$ cat src/rtl/regfile_wr_arbiter_if.sv
// Register-file write-port bundle: CPU writeback, DMA write request and the
// arbitrated write port, with master (requesters) and slave (arbiter) views.
interface regfile_wr_arbiter_if #(
    parameter int ADDR_W     = 5,
    parameter int DATA_W     = 32,
    parameter int FIFO_DEPTH = 4
);
    localparam int CNT_W = $clog2(FIFO_DEPTH) + 1;

    logic              cpu_we;
    logic [ADDR_W-1:0] cpu_dir;
    logic [DATA_W-1:0] cpu_data;
    logic              cpu_stall;
    logic              dma_valid;
    logic [ADDR_W-1:0] dma_dir;
    logic [DATA_W-1:0] dma_data;
    logic              dma_ready;
    logic              rf_we;
    logic [ADDR_W-1:0] rf_dir;
    logic [DATA_W-1:0] rf_data;
    logic [CNT_W-1:0]  dma_count;

    modport master (
        output cpu_we, cpu_dir, cpu_data, dma_valid, dma_dir, dma_data,
        input  cpu_stall, dma_ready, rf_we, rf_dir, rf_data, dma_count
    );

    modport slave (
        input  cpu_we, cpu_dir, cpu_data, dma_valid, dma_dir, dma_data,
        output cpu_stall, dma_ready, rf_we, rf_dir, rf_data, dma_count
    );
endinterface

$ cat src/rtl/regfile_wr_arbiter.sv
// Shares the register-file write port between CPU writeback (priority) and a
// queued DMA engine, with an anti-starvation timer that forces a CPU stall.
module regfile_wr_arbiter #(
    parameter int ADDR_W     = 5,
    parameter int DATA_W     = 32,
    parameter int FIFO_DEPTH = 4,
    parameter int MAX_WAIT   = 8
) (
    input logic             clk,
    input logic             rst_n,
    regfile_wr_arbiter_if.slave bus
);
    localparam int PTR_W  = $clog2(FIFO_DEPTH);
    localparam int CNT_W  = PTR_W + 1;
    localparam int WAIT_W = (MAX_WAIT > 2) ? $clog2(MAX_WAIT) : 1;

    typedef enum logic [1:0] {
        ST_IDLE,
        ST_WAIT,
        ST_FORCE
    } state_t;

    // Reset asserts immediately but releases only after two clock edges.
    logic [1:0] rst_sync;
    logic       arst_n;

    always_ff @(posedge clk or negedge rst_n) begin
        if (!rst_n) rst_sync <= '0;
        else        rst_sync <= {rst_sync[0], 1'b1};
    end

    assign arst_n = rst_sync[1];

    logic [ADDR_W-1:0] q_dir  [FIFO_DEPTH];
    logic [DATA_W-1:0] q_data [FIFO_DEPTH];
    logic [PTR_W-1:0]  rd_ptr, wr_ptr;
    logic [CNT_W-1:0]  count, count_next;
    logic [WAIT_W-1:0] wait_cnt, wait_next;
    state_t            state, state_next;

    logic              push, pop, q_empty, force_due;
    logic              grant;
    logic [ADDR_W-1:0] grant_dir;
    logic [DATA_W-1:0] grant_data;

    logic              rf_we_q, cpu_stall_q;
    logic [ADDR_W-1:0] rf_dir_q;
    logic [DATA_W-1:0] rf_data_q;

    assign q_empty = (count == '0);
    assign push    = bus.dma_valid && (count != CNT_W'(FIFO_DEPTH));

    // NOTE: every variable gets a default first so no path leaves one unassigned (no latch).
    always_comb begin
        pop        = 1'b0;
        grant      = 1'b0;
        grant_dir  = '0;
        grant_data = '0;
        force_due  = 1'b0;
        state_next = state;
        wait_next  = wait_cnt;
        count_next = count;

        if (state == ST_FORCE) begin
            if (!q_empty) begin
                pop        = 1'b1;
                grant      = 1'b1;
                grant_dir  = q_dir[rd_ptr];
                grant_data = q_data[rd_ptr];
            end
        end else if (bus.cpu_we) begin
            grant      = 1'b1;
            grant_dir  = bus.cpu_dir;
            grant_data = bus.cpu_data;
        end else if (!q_empty) begin
            pop        = 1'b1;
            grant      = 1'b1;
            grant_dir  = q_dir[rd_ptr];
            grant_data = q_data[rd_ptr];
        end

        if (push && !pop)      count_next = count + CNT_W'(1);
        else if (!push && pop) count_next = count - CNT_W'(1);

        force_due = (state == ST_WAIT) && !q_empty && !pop &&
                    (wait_cnt == WAIT_W'(MAX_WAIT - 1));

        // The timer measures how long the current head has been eligible.
        if (pop || q_empty || force_due) wait_next = '0;
        else                             wait_next = wait_cnt + WAIT_W'(1);

        unique case (state)
            ST_IDLE:  if (count_next != '0) state_next = ST_WAIT;
            ST_WAIT: begin
                if (force_due)              state_next = ST_FORCE;
                else if (count_next == '0)  state_next = ST_IDLE;
            end
            ST_FORCE: state_next = (count_next != '0) ? ST_WAIT : ST_IDLE;
            default:  state_next = ST_IDLE;
        endcase
    end

    // NOTE: queue storage has no reset; the pointers and count alone define validity.
    always_ff @(posedge clk) begin
        if (push) begin
            q_dir[wr_ptr]  <= bus.dma_dir;
            q_data[wr_ptr] <= bus.dma_data;
        end
    end

    // NOTE: sequential state uses non-blocking assignments only.
    always_ff @(posedge clk or negedge arst_n) begin
        if (!arst_n) begin
            state    <= ST_IDLE;
            wait_cnt <= '0;
            count    <= '0;
            rd_ptr   <= '0;
            wr_ptr   <= '0;
        end else begin
            state    <= state_next;
            wait_cnt <= wait_next;
            count    <= count_next;
            if (push) wr_ptr <= wr_ptr + PTR_W'(1);
            if (pop)  rd_ptr <= rd_ptr + PTR_W'(1);
        end
    end

    // Register 0 is hardwired zero, so a write there is dropped at the port.
    always_ff @(posedge clk or negedge arst_n) begin
        if (!arst_n) begin
            rf_we_q     <= 1'b0;
            rf_dir_q    <= '0;
            rf_data_q   <= '0;
            cpu_stall_q <= 1'b0;
        end else begin
            rf_we_q     <= grant && (grant_dir != '0);
            cpu_stall_q <= (state_next == ST_FORCE);
            if (grant) begin
                rf_dir_q  <= grant_dir;
                rf_data_q <= grant_data;
            end
        end
    end

    assign bus.rf_we     = rf_we_q;
    assign bus.rf_dir    = rf_dir_q;
    assign bus.rf_data   = rf_data_q;
    assign bus.cpu_stall = cpu_stall_q;
    assign bus.dma_count = count;
    assign bus.dma_ready = (count != CNT_W'(FIFO_DEPTH));
endmodule

$ cat src/flat_wrapper.sv
// flat-port wrapper written by rule: the top's interface ports become plain ports
module regfile_wr_arbiter_flat 
#(
    parameter int ADDR_W     = 5,
    parameter int DATA_W     = 32,
    parameter int FIFO_DEPTH = 4,
    parameter int MAX_WAIT   = 8
)
  (clk, rst_n, bus_cpu_we, bus_cpu_dir, bus_cpu_data, bus_dma_valid, bus_dma_dir, bus_dma_data, bus_cpu_stall, bus_dma_ready, bus_rf_we, bus_rf_dir, bus_rf_data, bus_dma_count);
  regfile_wr_arbiter_if #(.ADDR_W(ADDR_W), .DATA_W(DATA_W), .FIFO_DEPTH(FIFO_DEPTH)) bus_i ();
  input logic clk;
  input logic rst_n;
  input wire logic [$bits(bus_i.cpu_we)-1:0] bus_cpu_we;
  input wire logic [$bits(bus_i.cpu_dir)-1:0] bus_cpu_dir;
  input wire logic [$bits(bus_i.cpu_data)-1:0] bus_cpu_data;
  input wire logic [$bits(bus_i.dma_valid)-1:0] bus_dma_valid;
  input wire logic [$bits(bus_i.dma_dir)-1:0] bus_dma_dir;
  input wire logic [$bits(bus_i.dma_data)-1:0] bus_dma_data;
  output wire logic [$bits(bus_i.cpu_stall)-1:0] bus_cpu_stall;
  output wire logic [$bits(bus_i.dma_ready)-1:0] bus_dma_ready;
  output wire logic [$bits(bus_i.rf_we)-1:0] bus_rf_we;
  output wire logic [$bits(bus_i.rf_dir)-1:0] bus_rf_dir;
  output wire logic [$bits(bus_i.rf_data)-1:0] bus_rf_data;
  output wire logic [$bits(bus_i.dma_count)-1:0] bus_dma_count;
  assign bus_i.cpu_we = bus_cpu_we;
  assign bus_i.cpu_dir = bus_cpu_dir;
  assign bus_i.cpu_data = bus_cpu_data;
  assign bus_i.dma_valid = bus_dma_valid;
  assign bus_i.dma_dir = bus_dma_dir;
  assign bus_i.dma_data = bus_dma_data;
  assign bus_cpu_stall = bus_i.cpu_stall;
  assign bus_dma_ready = bus_i.dma_ready;
  assign bus_rf_we = bus_i.rf_we;
  assign bus_rf_dir = bus_i.rf_dir;
  assign bus_rf_data = bus_i.rf_data;
  assign bus_dma_count = bus_i.dma_count;
  regfile_wr_arbiter #(.ADDR_W(ADDR_W), .DATA_W(DATA_W), .FIFO_DEPTH(FIFO_DEPTH), .MAX_WAIT(MAX_WAIT)) u_core (.clk(clk), .rst_n(rst_n), .bus(bus_i));
endmodule
$ cat config.mk
export PLATFORM = asap7
export DESIGN_NAME = regfile_wr_arbiter_flat
export DESIGN_NICKNAME = d
export VERILOG_FILES = /design/src/rtl/regfile_wr_arbiter_if.sv /design/src/rtl/regfile_wr_arbiter.sv /design/src/flat_wrapper.sv
export SDC_FILE = /design/constraint.sdc
export NUM_CORES = 1
export LEC_CHECK = 0
export ABC_AREA = 0
export BUFFER_PORTS_ARGS = -buffer_cell BUFx4_ASAP7_75t_R
export CELL_PAD_IN_SITES_DETAIL_PLACEMENT = 1
export CELL_PAD_IN_SITES_GLOBAL_PLACEMENT = 1
export CORE_ASPECT_RATIO = 1.75
export CORE_MARGIN = 1.5
export CORE_UTILIZATION = 48
export CORNER = TC
export CTS_BUF_LIST = BUFx4_ASAP7_75t_R
export DETAILED_ROUTE_END_ITERATION = 6
export PLACE_DENSITY = 0.89
export RECOVER_POWER = 50
export SYNTH_ARGS = -nofsm -noshare
export SYNTH_HDL_FRONTEND = slang
export SYNTH_SLANG_ARGS = --single-unit
$ cat constraint.sdc
# times in ps, capacitances in fF
create_clock -name clk -period 313 [get_ports clk]
set_input_delay 31.3 -clock clk [delete_from_list [all_inputs] [get_ports clk]]
set_output_delay 31.3 -clock clk [all_outputs]
set_load 0.5 [all_outputs]
==> qor.yml, run 1 <==
synth_area_per_cell_sq_um: 0.133
max_cap_violations: 0
final_util_pct: 59.4
grt_max_degree: 63
antenna_cells: 0
synth_cells: 980
p_leak_nw: 121
slew-limit-headroom_pct: 58.9
critPathTopFamily: "simple AND/OR/NAND/NOR gates"
cp_max_fo: 50
drt_pass1_iterations: 4
dieArea_sq_um: 383
crit_buf_inv: 1
rows: 80
crit_path_cell_trace: "NAND2x2 > OA21x2 > AND3x1 > BUFx10 > NOR2x1 > AO21x1"
required_ps: 389
grt_overflow_total: 0
wl_per_cell_um: 2.19
cts_tree: "built"
fp.dieW_um: 15.5
layout-drive-gt1-share_pct: 34.2
area_growth_pct: 22.3
crit_type: "flop to flop"
drt_iter0_markers: 230
yosys_warnings: 1
setup_violations: 0
synth-seq-cells: 200
insertion_delay_ps: 80
root_buffer: "BUFx4"
hold_path_class: "input port to flop"
clk_pin_slew_worst_paths_ps: 30
clock-skew-final_ps: 5.84
drtAntennaViolNets: 0
ctsLongestPathBuffers: 2
hold_viol: 0
yosysSeqAreaShare_pct: 48.2
rsz0062_at_grt: "no"
io_buffers: 120
final_common_cell: "AO21x1"
start_util_pct: 48.6
gr-usage-all-layers_pct: 9.91
grt_pass1_vias: 9446
synthesis.area_sq_um: 130
grt_pass1_wl_um: 4900
period_minus_slack_ps: 301
reg2reg_slack_ps: 12
core_region_area_sq_um: 268
globalplace.congestion: 0.543
crit_path_max_incr_delay_ps: 84
numClockSinks: 200
drc: 0
crit_path_end_kind: "flop"
mostFrequentLayoutCells: "209 x AO21x1, 148 x DFFHQNx1, 147 x NOR2x1"
p_per_area_nw_per_um2: 24500
cp_slowest_cell: "DFFASRHQNx1"
worstMarginPinSlew_ps: 131
ios: 121
ir_worst_vdd_uv: 7070
status: "finished clean"
ys_types: 29
post-route-period-util_pct: 96.2
wl_um: 3140
h-tree-depth: 4
cp.arrival_ps: 377
vias: 9527
clock.fmax_mhz: 3320
drv_slew: 0
dpl.hpwl_um: 2060
tns_ps: 0
numCtsBuffers: 17
vias_per_cell: 6.65
fin_nets: 1338
crit_path_start_kind: "flop"
die-height_um: 24.8
-- worst reg2reg max path: stages (launching register included) --
cell and delay [ps]:
DFFASRHQNx1 84, NAND2x2 26, OA21x2 35, AND3x1 35
BUFx10 33, NOR2x1 57, AO21x1 28
-- power breakdown --
group	switching, mW	total (mW)	internal, mW
registers	0.255	1.67	1.41
clock network	0.258	0.388	0.131
logic	0.833	1.84	1.01
-- kinds of logic (layout without fill, tap and decap cells) --
kind of cell	after synthesis	count (layout)	synth area share (%)
and+or+nand+nor	267	267	18.1
DFF	200	200	48.2
xor gates and xnor gates	7	7	0.861
AOI/OAI and AO/OA	313	313	23.9
other	1	53	0.0335
buffers and inverters	192	433	8.91
-- repair_timing --
item | in CTS | in global routing
endpoints found under the setup margin | 0 | 2
endpoints found under the hold margin | 179 | 13
hold buffers | 120 | 12
setup buffers | 0 | 1
gates resized for setup | 0 | 0
-- path summary, 6_finish.rpt --
kind | cells after the start | endpoint | from
setup / recovery | 6 | u_core.q_data[1][5]$_DFFE_PP_ | u_core.bus.dma_count[0]$_DFF_PN0_
hold / removal | 4 | u_core.q_data[0][22]$_DFFE_PP_ | bus_dma_data[22]
setup reg to reg | 6 | u_core.q_data[1][5]$_DFFE_PP_ | u_core.bus.dma_count[0]$_DFF_PN0_
hold reg to reg | 1 | u_core.rst_sync[1]$_DFF_PN0_ | u_core.rst_sync[0]$_DFF_PN0_
max in group asynchronous | 2 | u_core.bus.rf_data[10]$_DFFE_PN0P_ | u_core.rst_sync[1]$_DFF_PN0_
min in group asynchronous | 6 | u_core.rst_sync[1]$_DFF_PN0_ | rst_n
-- final cells by class --
cell class	count	area (sq um)
flip-flops and latches	200	62.9
tie cells	53	2.32
clock buffers	20	2.04
multi-input cells	587	55.8
repair buffers	278	25.0
clock inverters	12	1.34
fillers	1974	109
well taps	160	4.67
inverters	123	5.42
-- sequential cells by signal (all words and copies together), names as in the netlist --
signal	cells
u_core.q_data	128
u_core.bus.rf_data	32
u_core.q_dir	20
u_core.bus.rf_dir	5
u_core.bus.dma_count	3
u_core.wait_cnt	3
u_core.rd_ptr	2
u_core.rst_sync	2
u_core.wr_ptr	2
u_core.bus.cpu_stall	1
u_core.bus.rf_we	1
u_core.state	1
-- stage by stage --
stage / worst slack (ps) / hold slack (ps) / power (mW) / std cells / instance area (sq um)
after floorplan: 36.7 / 10.1 / 3.18 / 1032 / 133
after global placement: 30.5 / 28.9 / 3.46 / 1268 / 147
after detailed placement: 26.2 / 28.9 / 3.50 / 1268 / 147
after CTS: 22.7 / 0.0223 / 3.90 / 1420 / 159
after global routing: 8.13 / 3.25 / 4.04 / 1433 / 159
final: 11.8 / 10.1 / 3.90 / 1433 / 159
-- Yosys cell counts (all sizes together) --
library cell | n | share of area (%)
NAND2 | 60 | 4.1
AO21 | 209 | 14
AND4 | 1 | 0.078
XNOR2 | 6 | 0.74
OR5 | 2 | 0.18
BUF | 69 | 4.8
AO22 | 5 | 0.50
OAI21 | 3 | 0.27
OR3 | 24 | 1.6
TIEHI | 1 | 0.034
OA21 | 8 | 0.63
AND5 | 1 | 0.089
INV | 123 | 4.2
XOR2 | 1 | 0.12
DFFHQN | 148 | 33
DFFASRHQN | 52 | 15
OA211 | 75 | 6.7
AND2 | 20 | 1.3
AO222 | 13 | 1.7
NOR2 | 147 | 9.9
OR2 | 2 | 0.20
AND3 | 10 | 0.67
-- layer usage --
metal	track usage, %	wire, um
M7	0	0
M6	0	0
M5	3.81	135
M4	2.23	220
M3	23.1	1740
M2	18.7	1040
(Power assumes the default switching activity.)
==> run 2: changes to the inputs <==
==> constraint.sdc (replaced) <==
# times in ps, capacitances in fF
create_clock -name clk -period 313 [get_ports clk]
set_input_delay 62.6 -clock clk [delete_from_list [all_inputs] [get_ports clk]]
set_output_delay 62.6 -clock clk [all_outputs]
set_load 0.5 [all_outputs]
==> qor.yml, run 2 (synthesis results as in run 1) <==
status: "finished clean"
drt_pass1_iterations: 3  # -1
root_buffer: "BUFx4"
clock.fmax_mhz: 3260  # -1.9%
area_growth_pct: 14.7
cp_max_fo: 31  # -38%
start_util_pct: 48.6  # unchanged
worstMarginPinSlew_ps: 131  # -0.213 ps
cp_slowest_cell: "DFFASRHQNx1"
m3_length_um: 1600  # -8.5%
max_cap_violations: 0  # unchanged
io_buffers: 120  # unchanged
h-tree-depth: 4  # unchanged
crit_path_start_kind: "flop"
insertion_delay_ps: 80  # about the same
crit_buf_inv: 1  # unchanged
grt_pass1_wl_um: 4540  # -7.2%
rows: 80  # unchanged
holdCritStartpoint: "bus_cpu_we"
reg2reg_to: "u_core.q_data[3][11]$_DFFE_PP_"
required_ps: 388  # about the same
crit_path_end_kind: "flop"
stdcell_count: 1304  # -9.0%
drv_slew: 0  # unchanged
regMostFlops: "u_core.q_data"
hold_path_class: "input port to flop"
antenna_cells: 0  # unchanged
crit_type: "flop to flop"
worstRegToRegCells: 6  # unchanged
vias_per_cell: 6.82  # +2.5%
critPathTopFamily: "simple AND/OR/NAND/NOR gates"
die-height_um: 24.8  # unchanged
grt_pass1_vias: 8833  # -6.5%
hold_viol: 0  # unchanged
vias: 8889  # -6.7%
slew-limit-headroom_pct: 59.0  # +0.066 points
mostFrequentLayoutCells: "209 x AO21x1, 148 x DFFHQNx1, 147 x NOR2x1"
post-route-period-util_pct: 98.1  # +1.8 points
reg2reg_slack_ps: 6  # -6 ps
crit_path_max_incr_delay_ps: 81  # -3 ps
placed_cells: 1266  # -0.16%
ir_worst_vdd_uv: 8300  # +17%
wl_m4_um: 227  # +3.2%
clock-skew-final_ps: 6.64  # +0.808 ps
setup_violations: 0  # unchanged
ctsLongestPathBuffers: 2  # unchanged
numCtsBuffers: 17  # unchanged
grt_max_degree: 92  # +46%
dieArea_sq_um: 383  # unchanged
crit_path_cell_trace: "NAND2x2 > OA21x2 > AND3x1 > BUFx3 > NOR2x1 > AO21x1"
p_leak_nw: 112  # -7.5%
clk_pin_slew_worst_paths_ps: 27  # -2 ps
fin_nets: 1209  # -9.6%
layout-drive-gt1-share_pct: 26.9  # -7.2 points
grt_overflow_total: 0  # unchanged
drc: 0  # unchanged
fillers: 1925  # -2.5%
drt_iter0_markers: 164  # -29%
fp.dieW_um: 15.5  # unchanged
globalplace.congestion: 0.534  # -1.7%
wl_m2_um: 957  # -7.6%
p_per_area_nw_per_um2: 25700  # +5.2%
numClockSinks: 200  # unchanged
reg2reg_from: "u_core.bus.dma_count[1]$_DFF_PN0_"
ios: 121  # unchanged
final_common_cell: "AO21x1"
min_to: "u_core.bus.cpu_stall$_DFF_PN0_"
dpl.hpwl_um: 2050  # -0.31%
wl_um: 2900  # -7.6%
core_region_area_sq_um: 268  # unchanged
largest_reg_flops: 128  # unchanged
cts_tree: "built"
period_minus_slack_ps: 307  # +5.74 ps
final_util_pct: 55.8  # -3.7 points
hold_path_depth: 2  # -2
cp.arrival_ps: 382  # +5 ps
drtAntennaViolNets: 0  # unchanged
wl_per_cell_um: 2.22  # +1.6%
gr-usage-all-layers_pct: 9.25  # -0.66 points
-- run 2: timing repair --
action / 4_1_cts / 5_1_grt
setup endpoints to repair: 0 / 16
setup buffers: 0 / 2
endpoints found under the hold margin: 2 / 3
gates resized for setup: 0 / 0
hold buffers: 2 / 2
-- run 2: per-layer routing --
layer | GRT usage (%) | vias up | part of all wire, %
M1 | - | 3484 | -
M2 | 17.1 | 4923 | 33
M3 | 21.4 | 398 | 55
M4 | 2.77 | 80 | 7.8
M5 | 3.36 | 4 | 4.1
M6 | 0 | 0 | 0
M7 | 0 | - | 0
-- run 2: worst max path at each step --
stage | from | to | slack, ps | cells past startpoint
finish | u_core.bus.dma_count[1]$_DFF_PN0_ | u_core.q_data[3][11]$_DFFE_PP_ | 6 | 6
global placement | u_core.bus.dma_count[1]$_DFF_PN0_ | u_core.q_dir[0][3]$_DFFE_PP_ | 30 | 6
detailed placement | u_core.bus.dma_count[1]$_DFF_PN0_ | u_core.q_dir[0][1]$_DFFE_PP_ | 25 | 6
global route | u_core.bus.dma_count[1]$_DFF_PN0_ | bus_dma_ready | -0.3 | 3
CTS | u_core.bus.dma_count[1]$_DFF_PN0_ | bus_dma_ready | 1 | 3
floorplan | u_core.bus.dma_count[1]$_DFF_PN0_ | u_core.q_data[3][22]$_DFFE_PP_ | 37 | 6
-- run 2: through the flow --
| stage | cell area (sq um) | TNS (ps) | hold WS (ps) | total power [mW] | setup WS (ps) |
|---|---|---|---|---|---|
| finish | 150 | 0 | 9.35 | 3.85 | 6.07 |
| global route | 150 | -0.332 | 0.191 | 4.00 | -0.332 |
| CTS | 150 | 0 | 0.326 | 3.87 | 1.37 |
| detailed placement | 146 | 0 | 47.3 | 3.50 | 24.8 |
| global placement | 146 | 0 | 46.7 | 3.46 | 30.3 |
| floorplan | 133 | 0 | 41.4 | 3.18 | 36.7 |
-- run 2: area by class of cell --
cell class / instances / area [sq um] / area share [%]
Clock buffer: 22 / 2.25 / 1.50
Clock inverter: 10 / 0.700 / 0.468
Inverter: 123 / 5.42 / 3.63
Multi-Input combinational cell: 587 / 55.8 / 37.3
Sequential cell: 200 / 62.9 / 42.0
Tap cell: 160 / 4.67 / 3.12
Tie cell: 53 / 2.32 / 1.55
Timing Repair Buffer: 149 / 15.6 / 10.4
-- run 2: power breakdown --
group	switching, mW	internal, mW	total (mW)
clock network	0.249	0.136	0.385
logic	0.809	0.990	1.80
registers	0.253	1.41	1.66
